==> src/rtl/mem_port_arbiter.sv <==
// mem_port_arbiter: shares one req/ack memory between a read-only fetch port and a priority data port
// with a starvation guard that forces a fetch grant after STARVE_LIMIT back-to-back data grants.
module mem_port_arbiter #(
    parameter int AW = 32,
    parameter int DW = 32,
    parameter int STARVE_LIMIT = 4
) (
    input  logic          clk,
    input  logic          rst,
    input  logic          i_req,
    input  logic [AW-1:0] i_addr,
    output logic [DW-1:0] i_rdata,
    output logic          i_ready,
    input  logic          d_req,
    input  logic          d_we,
    input  logic [AW-1:0] d_addr,
    input  logic [DW-1:0] d_wdata,
    output logic [DW-1:0] d_rdata,
    output logic          d_ready,
    output logic          m_req,
    output logic          m_we,
    output logic [AW-1:0] m_addr,
    output logic [DW-1:0] m_wdata,
    input  logic [DW-1:0] m_rdata,
    input  logic          m_ack,
    output logic          gnt_d
);
    localparam int CW = $clog2(STARVE_LIMIT + 1);
    localparam logic [CW-1:0] LIMIT = CW'(STARVE_LIMIT);
    localparam logic [CW-1:0] ONE = CW'(1);
    typedef enum logic [2:0] {IDLE, BUSY_I, BUSY_D, DONE_I, DONE_D} state_t;
    state_t state, state_nx;
    logic [CW-1:0] starve_cnt, starve_nx;
    logic grant_d, start;
    always_ff @(posedge clk or posedge rst)
        if (rst) begin
            state <= IDLE;
            starve_cnt <= '0;
        end else begin
            state <= state_nx;
            starve_cnt <= starve_nx;
        end
    // Data wins unless fetch is waiting and has already lost STARVE_LIMIT times in a row.
    always_comb begin
        grant_d = d_req & ~(i_req & (starve_cnt == LIMIT));
        state_nx = state;
        starve_nx = starve_cnt;
        case (state)
            IDLE: begin
                state_nx = grant_d ? BUSY_D : i_req ? BUSY_I : IDLE;
                starve_nx = (grant_d & i_req) ? ((starve_cnt == LIMIT) ? LIMIT : starve_cnt + ONE) :
                            (grant_d | i_req) ? '0 : starve_cnt;
            end
            BUSY_I: state_nx = m_ack ? DONE_I : BUSY_I;
            BUSY_D: state_nx = m_ack ? DONE_D : BUSY_D;
            default: state_nx = IDLE;
        endcase
    end
    assign start = (state == IDLE) && (state_nx != IDLE);
    // Outputs are registered from the next state so they line up with the state they describe.
    always_ff @(posedge clk or posedge rst)
        if (rst) begin
            m_req <= 1'b0;
            m_we <= 1'b0;
            m_addr <= '0;
            m_wdata <= '0;
            gnt_d <= 1'b0;
            i_ready <= 1'b0;
            d_ready <= 1'b0;
            i_rdata <= '0;
            d_rdata <= '0;
        end else begin
            m_req <= (state_nx == BUSY_I) || (state_nx == BUSY_D);
            m_we <= (state_nx == BUSY_D) && (start ? d_we : m_we);
            gnt_d <= (state_nx == BUSY_D) || (state_nx == DONE_D);
            i_ready <= state_nx == DONE_I;
            d_ready <= state_nx == DONE_D;
            if (start) begin
                m_addr <= grant_d ? d_addr : i_addr;
                m_wdata <= grant_d ? d_wdata : '0;
            end
            if (state == BUSY_I && m_ack) i_rdata <= m_rdata;
            if (state == BUSY_D && m_ack && !m_we) d_rdata <= m_rdata;
        end
endmodule

==> config.mk <==
export PLATFORM = ihp-sg13g2
export DESIGN_NAME = mem_port_arbiter
export DESIGN_NICKNAME = d
export VERILOG_FILES = /design/src/rtl/mem_port_arbiter.sv
export SDC_FILE = /design/constraint.sdc
export NUM_CORES = 1
export LEC_CHECK = 0
export BUFFER_PORTS_ARGS = -buffer_cell sg13g2_buf_4
export CAP_MARGIN = 0
export CORE_MARGIN = 35
export CORE_UTILIZATION = 49
export DETAILED_ROUTE_END_ITERATION = 7
export MAX_ROUTING_LAYER = Metal4
export PLACE_DENSITY = 0.93
export SLEW_MARGIN = 25
export SYNTH_ARGS = -nofsm -noshare
export SYNTH_HDL_FRONTEND = slang
export SYNTH_SLANG_ARGS = --single-unit
==> constraint.sdc <==
create_clock -name clk -period 7.9 [get_ports clk]
set_input_delay 0.79 -clock clk [delete_from_list [all_inputs] [get_ports clk]]
set_output_delay 0.79 -clock clk [all_outputs]
set_load 0.01 [all_outputs]
# After elaboration in Yosys (flattened, before gate mapping)
# Index checks and enable logic that the tools add are counted.
# W data, S select, Z words.
[totals]
register_bits = 139
latch_bits = 0
mem_bits_rw = 0
mem_bits_ro = 0
in_bits = 134
output_inout_bits = 133
n_memories = 0
[classes]
addsub = 1
n_mul = 0
div = 0
n_lt_le_gt_ge = 0
eq_ne = 7
shifts = 0
mux = 11
bitwise = 5
reduce_logical = 12
[ops]
columns = ["cell", "n"]
rows = [
  ["$mux W32", 2],
  ["$mux W3", 4],
  ["$eq A3 B2 Y1 const B", 3],
  ["$pmux W3 S3", 1],
  ["$eq A3 B1 Y1 const B", 2],
  ["$eq A3 B3 Y1 const B", 2],
  ["$logic_and A1 B1 Y1", 5],
  ["$mux W2", 2],
  ["$add A3 B1 Y3 const B", 1],
  ["$and A1 B1 Y1", 3],
  ["$logic_not A3 Y1", 1],
  ["$reduce_bool A3 Y1", 1],
  ["$logic_or A1 B1 Y1", 2],
  ["$mux W1", 2],
  ["$reduce_and A2 Y1", 1],
  ["$reduce_bool A2 Y1", 1],
  ["$logic_not A1 Y1", 1],
  ["$not A1 Y1", 1],
  ["$or A1 B1 Y1", 1],
]

# Depth between registers and ports, before layout
# Gate-level depths: netlist (run 1).
[logic_depth]
word_depth = 10
mapped_depth = 8
ltp_nobuf = 4

# Least setup slack after synthesis (run 1)
# No wires, ideal clock.
[synth_path]
kind = "input port to flip-flop"
startpoint = "input i_req"
endpoint = "register m_addr[0]"
setup_ns = 0.122
arrival_ns = 1.408
t_required_ns = 7.778
slack_ns = 6.370
stages = 6
path_cell_list = "nand2b_2 -> o21ai_1 -> buf_4 -> buf_8 -> mux2_1 -> mux2_1"
[synth_between]
elab_chain_cells = 7
[synth_lines]
columns = ["item", "line", "text"]
rows = [
  ["start: declaration", "10", "input logic i_req,"],
  ["$and A1 B1 Y1", "45", "grant_d = d_req & ~(i_req & (starve_cnt == LIMIT));"],
  ["$not A1 Y1", "45", ""],
  ["$and A1 B1 Y1", "45", ""],
  ["$mux W2", "50", "state_nx = grant_d ? BUSY_D : i_req ? BUSY_I : IDLE;"],
  ["$pmux W3 S3", "48", "case (state)"],
  ["$reduce_bool A3 Y1", "59", "assign start = (state == IDLE) && (state_nx != IDLE);"],
  ["$logic_and A1 B1 Y1", "59", ""],
  ["end signal: assignment", "79", "m_addr <= grant_d ? d_addr : i_addr;"],
  ["end: declaration", "22", "output logic [AW-1:0] m_addr,"],
]
# Several ways; a longest one is shown, not always the timed one.
# A chain may end at the register's enable or synchronous reset.

# Worst setup path in the final report (run 1)
[layout_path]
startpoint = "input m_ack"
endpoint = "register i_rdata[8]"
[layout_between]
elab_chain_cells = 1
[layout_lines]
columns = ["item", "line", "text"]
rows = [
  ["start: declaration", "25", "input logic m_ack,"],
  ["$logic_and A1 B1 Y1", "82", "if (state == BUSY_I && m_ack) i_rdata <= m_rdata;"],
  ["end signal: assignment", "82", ""],
  ["end: declaration", "12", "output logic [DW-1:0] i_rdata,"],
]
# Every way passes these cells.

==> results of run 1 <==
power by group:
part / switching [mW] / total [mW] / internal, mW
logic: 0.380 / 0.941 / 0.561
clock network: 0.253 / 0.856 / 0.603
registers: 0.138 / 1.54 / 1.40
total: 0.772 / 3.34 / 2.57
per-stage QoR:
| stage | hold slack, ns | cell area, um2 | power [mW] |
|---|---|---|---|
| 2_1_floorplan | 0.280 | 10800 | 2.00 |
| 3_3_place_gp | 0.275 | 14400 | 2.46 |
| 3_5_place_dp | 0.279 | 14400 | 2.50 |
| 4_1_cts | 0.285 | 15900 | 3.37 |
| 5_1_grt | 0.286 | 15900 | 3.48 |
| 6_report | 0.282 | 15900 | 3.34 |
cell families after synthesis:
group	after synthesis	synth area share
DFF	138	0.625
muxes	130	0.218
xor gates and xnor gates	1	0.00134
and+or+nand+nor	55	0.0443
buffers and inverters	63	0.0745
AOI/OAI and AO/OA	42	0.0361
flip-flops by register name (all words and copies together), names as in the netlist:
signal,flops
starve_cnt,3
i_rdata,32
m_addr,32
state,2
m_wdata,32
i_ready,1
m_req,1
d_rdata,32
gnt_d,1
d_ready,1
m_we,1
cell type report:
class                           count  area [um2]
Timing Repair Buffer              311        4190
Inverter                           36         198
Clock inverter                     10        54.4
Fill cell                         798        5360
Clock buffer                       49        1500
Multi-Input combinational cell    228        3240
Sequential cell                   138        6760
worst max-delay path: stages:
cell and delay, ns:
buf_4 0.07, inv_1 0.06, nor4_1 0.60, buf_1 0.32
buf_1 0.22, buf_1 0.25, mux2_1 0.21
placed cells by master (no fill, tap or decap), drive strengths merged:
master    n
dfrbpq  138
a221oi    1
or4       1
buf     360
nand2b    3
nor3      2
a21oi     3
or2       3
nor2b     2
and2      2
inv      46
xor2      1
nor2      2
nor4      2
nand2    35
nand3b    2
mux2    130
and3      1
o21ai    37
a21o      1
final timing paths:
kind,slack (ns),startpoint,depth (start not counted),end
worst max-delay path,5.61,m_ack,7,i_rdata[8]$_DFFE_PP0P_
max in group asynchronous,6.09,rst,6,i_rdata[21]$_DFFE_PP0P_
worst min register to register,0.28,m_wdata[12]$_DFFE_PP0P_,2,m_wdata[12]$_DFFE_PP0P_
min in group asynchronous,0.78,rst,2,d_rdata[31]$_DFFE_PP0P_
worst min-delay path,0.28,m_wdata[12]$_DFFE_PP0P_,2,m_wdata[12]$_DFFE_PP0P_
worst max register to register,5.82,state[0]$_DFF_PP0_,6,i_rdata[8]$_DFFE_PP0P_
layer usage:
metal / vias up / global-route usage
Metal1: 2252 / -
Metal4: 0 / 0
Metal2: 2133 / 0.212
Metal3: 65 / 0.131
Metal5: - / -
==> run metrics, run 1 <==
critical path type primary input to register; synthesized area per cell 25.2 um2; final hold vios 0; Final Skew 0.0217 ns; WP data required 8.14 ns; pre-CTS WS between 5 and 6 ns; Metal4 wire length between 400 and 500 um; share of layout cells above drive strength 1 0.415; Slew headroom 0.691; Main synth FF type dfrbpq_1; PwrDens 209 nW/um2; antenna violations before repair 0; CTS tree done; vias after detailed routing around 4500; Hold WC Path Type register to register; Setup Total Neg Slack 0 ns; Crit. End Element register; n_taps 0; routed wire length ~31 mm; largest cells by area after synthesis dfrbpq_1 63%, mux2_1 22%, o21ai_1 3.1%; Syn-to-layout area delta 47.5%; first-pass GRT wire length 43.4 mm; Mapped Area 10800 um2; GP Congestion about 0.75; clock latency on the worst-skew pair roughly 0.37 ns; Clock transition at path regs 0.02 ns; top sig layer Metal4; Post-Layout Cell Count about 770; die footprint roughly 48000 um2; pin slew with the least headroom to its limit just under 0.8 ns; Fmax around 440 MHz; Commonest cells post-synth 138 x dfrbpq_1, 130 x mux2_1, 37 x o21ai_1; post-synthesis cell type count 29; CP max FO 8; status finished, violations left; Yosys reg bits approximately 140; # diodes 0; clk sink count between 100 and 150; vias in the first global route 4911; Max clock buf depth 3; Root Buffer Master buf_8; top cell type's share of synthesized area 0.625; grt ovf 0; VDD IR max 0.00164 V; # hold bufs at CTS 0; Pre-antenna DRT Iters 4; count leader, synth dfrbpq_1; Post-CTS Resized 0; # DRC 0; Period Utilization, post-route 0.290; Syn Nets ~560; post-route setup slack 5.61 ns; DP Cell Count between 700 and 800; Starting Density 0.507; final core utilization 0.749; chip height roughly 220 um; total global-route track usage 0.116; CP startpoint kind primary input; Iteration-0 DRC Markers ~240; Ys Warns 1; Max Transition Viols Final 0; Metal3 wire length ~13 mm; P_leak around 500 nW; pin count of the biggest net entering global routing 17; dpl hpwl between 20 and 30 mm; Metal2 WL ~17 mm; Worst Path Arrival between 2 and 3 ns; register area share after synthesis 0.625; PortBufs between 200 and 300; Final ANT Viol Nets 0; RSZ-0062 raised after global routing no; CTS Buf Count between 40 and 50; DIE WIDTH around 220 um; Final setup viols 0; routed len/inst approximately 40 um; violated checks fanout limit; row count 38; # IOs approximately 270; max-fanout violation count 1; postcts setup bufs 0; Vias per Instance ~5.8; CORE AREA ~21000 um2; Final min period about 2.3 ns; final net count between 800 and 900; Cells after Synth 429; Max-Cap Viols 0; H-tree depth 5; area leader, netlist dfrbpq_1
Note: power is estimated with default switching activity, not from simulation.
==> run 2: changes to the inputs <==
--- a/config.mk
+++ b/config.mk
@@ -5,6 +5,7 @@
 export SDC_FILE = /design/constraint.sdc
 export NUM_CORES = 1
 export LEC_CHECK = 0
+export ABC_AREA = 1
 export BUFFER_PORTS_ARGS = -buffer_cell sg13g2_buf_4
 export CAP_MARGIN = 0
 export CORE_MARGIN = 35
==> constraint.sdc (replaced) <==
create_clock -name clk -period 2.2 [get_ports clk]
set_input_delay 0.22 -clock clk [delete_from_list [all_inputs] [get_ports clk]]
set_output_delay 0.22 -clock clk [all_outputs]
set_load 0.01 [all_outputs]
==> run 2 against run 1 <==
  * The flow still finishes with violations (fanout limit)
  * Critical path depth is 1 higher
  * Area after synthesis fell by 2.0%
  * Synthesized cell count up 41%
  * Largest cell class unchanged
  * Largest power group unchanged
==> run metrics, run 2 <==
status finished, violations left; violated checks fanout limit; CP Capture Point m_addr[13]$_DFFE_PP0P_; top cell type's share of synthesized area 0.638 (+0.0127); Fmax between 600 and 700 MHz; Worst Path Arrival 1.84 ns (-0.69 ns); Final ANT Viol Nets 0 (unchanged); Root Buffer Master buf_8; post-synthesis cell type count 19 (-34%); Final setup viols 0 (unchanged); grt ovf 0 (unchanged); FILL cells 853 (+6.9%); DP Cell Count 905 (+27%); Ys Warns 1 (unchanged); max-fanout violation count 1 (unchanged); Post-CTS Resized 0 (unchanged); Crit. End Element register; sequential cell area 6760 um2 (unchanged); die footprint 47100 um2 (-1.4%); largest cells by area after synthesis dfrbpq_1 64%, o21ai_1 14%, nand2_1 9.7%; Placed Area 14500 um2 (+1.1%); Worst path max stage delay 0.29 ns (-0.31 ns); FF-to-FF path depth 8 (+2); area leader, netlist dfrbpq_1; Syn Nets 739 (+31%); R2R Path End m_addr[13]$_DFFE_PP0P_; Worst Setup SP d_ready$_DFF_PP0_; Pre-antenna DRT Iters 5 (+1); CORE AREA 21100 um2 (-0.97%); chip height 217 um (-0.68%); first-pass GRT wire length 46.9 mm (+8.1%); # diodes 0 (unchanged); CP max FO 8 (unchanged); # IOs 267 (unchanged); vias after detailed routing 5509 (+24%); Buf/Inv on CP 3 (-2); register area share after synthesis 0.638 (+0.0127); PortBufs 266 (unchanged); Final Power 11.8 mW (+250%); hold slack 0.0281 ns (-0.254 ns); n_taps 0 (unchanged); Clock transition at path regs 0.03 ns (about the same); setup slack, reg-to-reg 0.59 ns (-5.23 ns); final core utilization 0.763 (+0.0147); Slew headroom 0.892 (+0.200); PwrDens 733 nW/um2 (+250%); Iteration-0 DRC Markers 426 (+81%); total global-route track usage 0.125 (+0.00945); WP data required 2.43 ns (-5.71 ns); Multi-input gate area 3010 um2 (-7.3%); most frequent CP cell buf_1; Max-Cap Viols 0 (unchanged); worst-path cell chain nor3_2, nand3_1, nand3_1, nand2_2, buf_1, buf_1, buf_1, o21ai_1; Finished Cell Area 16100 um2 (+0.98%); routed len/inst 34.5 um (-14%); CP Depth 8 (+1); pin slew with the least headroom to its limit 0.272 ns (-0.503 ns); Post-Layout Cell Count 964 (+25%); Yosys reg bits 138 (unchanged); Max Transition Viols Final 0 (unchanged); critical path type register to register; final net count 1090 (+21%); final hold vios 0 (unchanged); CTS Buf Count 49 (unchanged); post-route setup slack 0.588 ns (-5.02 ns); Commonest cells post-synth 163 x o21ai_1, 142 x nand2_1, 138 x dfrbpq_1; R2R Path Start d_ready$_DFF_PP0_; row count 38 (unchanged); Setup Total Neg Slack 0 ns (unchanged); commonest cells after routing, fill and taps aside 266 x buf_4, 163 x o21ai_1, 142 x nand2_1; leading cell type in the layout, fill and taps excluded buf_4; DIE WIDTH 217 um (-0.68%); clk sink count 138 (unchanged); dpl hpwl 26.7 mm (+4.6%); H-tree depth 5 (unchanged); Starting Density 0.502 (-0.00526); postcts setup bufs 0 (unchanged); # DRC 0 (unchanged); antenna violations before repair 0 (unchanged); Hold WC Path Type primary input to register; GP Congestion 0.724 (-4.1%); slowest CP cell nand3_1; Period Utilization, post-route 0.733; CTS tree done; Final Skew 0.0136 ns (-0.00813 ns); pre-CTS WS 0.635 ns (-4.57 ns); routed wire length 33.3 mm (+7.9%); RSZ-0062 raised after global routing no; Vias per Instance 5.71 (-0.86%); Syn-to-layout area delta 52.0%; synthesized area per cell 17.5 um2 (-31%); share of layout cells above drive strength 1 0.332 (-0.0826); Cells after Synth 605 (+41%); family with the most delay on the worst path simple AND/OR/NAND/NOR gates; clock latency on the worst-skew pair 0.37 ns (about the same); Max clock buf depth 3 (unchanged); Mapped Area 10600 um2 (-2.0%); Final min period approximately 1.6 ns; Main synth FF type dfrbpq_1; count leader, synth o21ai_1; # hold bufs at CTS 0 (unchanged); P_leak 481 nW (-6.5%); VDD IR max 0.0190 V (+1100%); CP startpoint kind register; pin count of the biggest net entering global routing 17 (unchanged); vias in the first global route 5508 (+12%)
-- run 2: worst min-delay path by stage --
stage	from	endpoint	cells after the start
after floorplan	starve_cnt[1]$_DFFE_PP0P_	starve_cnt[1]$_DFFE_PP0P_	2
after global placement	d_rdata[27]$_DFFE_PP0P_	d_rdata[27]$_DFFE_PP0P_	2
after detailed placement	m_addr[26]$_DFFE_PP0P_	m_addr[26]$_DFFE_PP0P_	2
after CTS	d_wdata[0]	m_wdata[0]$_DFFE_PP0P_	3
after global routing	d_wdata[0]	m_wdata[0]$_DFFE_PP0P_	3
final	d_wdata[0]	m_wdata[0]$_DFFE_PP0P_	3
-- run 2: cell families (layout without fill, tap and decap cells) --
group	after synthesis	count (layout)	share of synthesized area
buf+inv	110	469	0.0779
flops	138	138	0.638
compound gates	167	167	0.143
simple gates	188	188	0.138
xor+xnor	2	2	0.00274
-- run 2: worst min-delay path, stage by stage --
cell and delay [ns]:
buf_4 0.06, inv_1 0.03, o21ai_1 0.05
-- run 2: final cells by class --
cell class,instances,share of cell area
clock inverters,10,0.00338
inverters,73,0.0248
flip-flops and latches,138,0.420
multi-input cells,357,0.187
repair buffers,337,0.272
clock buffers,49,0.0934
-- run 2: report_power, final --
| group | internal (mW) | total [mW] | switching [mW] |
|---|---|---|---|
| combinational | 1.59 | 3.21 | 1.63 |
| sequential | 5.03 | 5.49 | 0.456 |
| clock | 2.17 | 3.10 | 0.937 |
-- run 2: routing by layer --
layer	vias up	track usage	wire length, um	part of all wire
Metal5	-	-	0	0
Metal4	0	0	846	0.025
Metal3	150	0.127	12900	0.39
Metal2	2604	0.248	19500	0.59
Metal1	2755	-	-	-
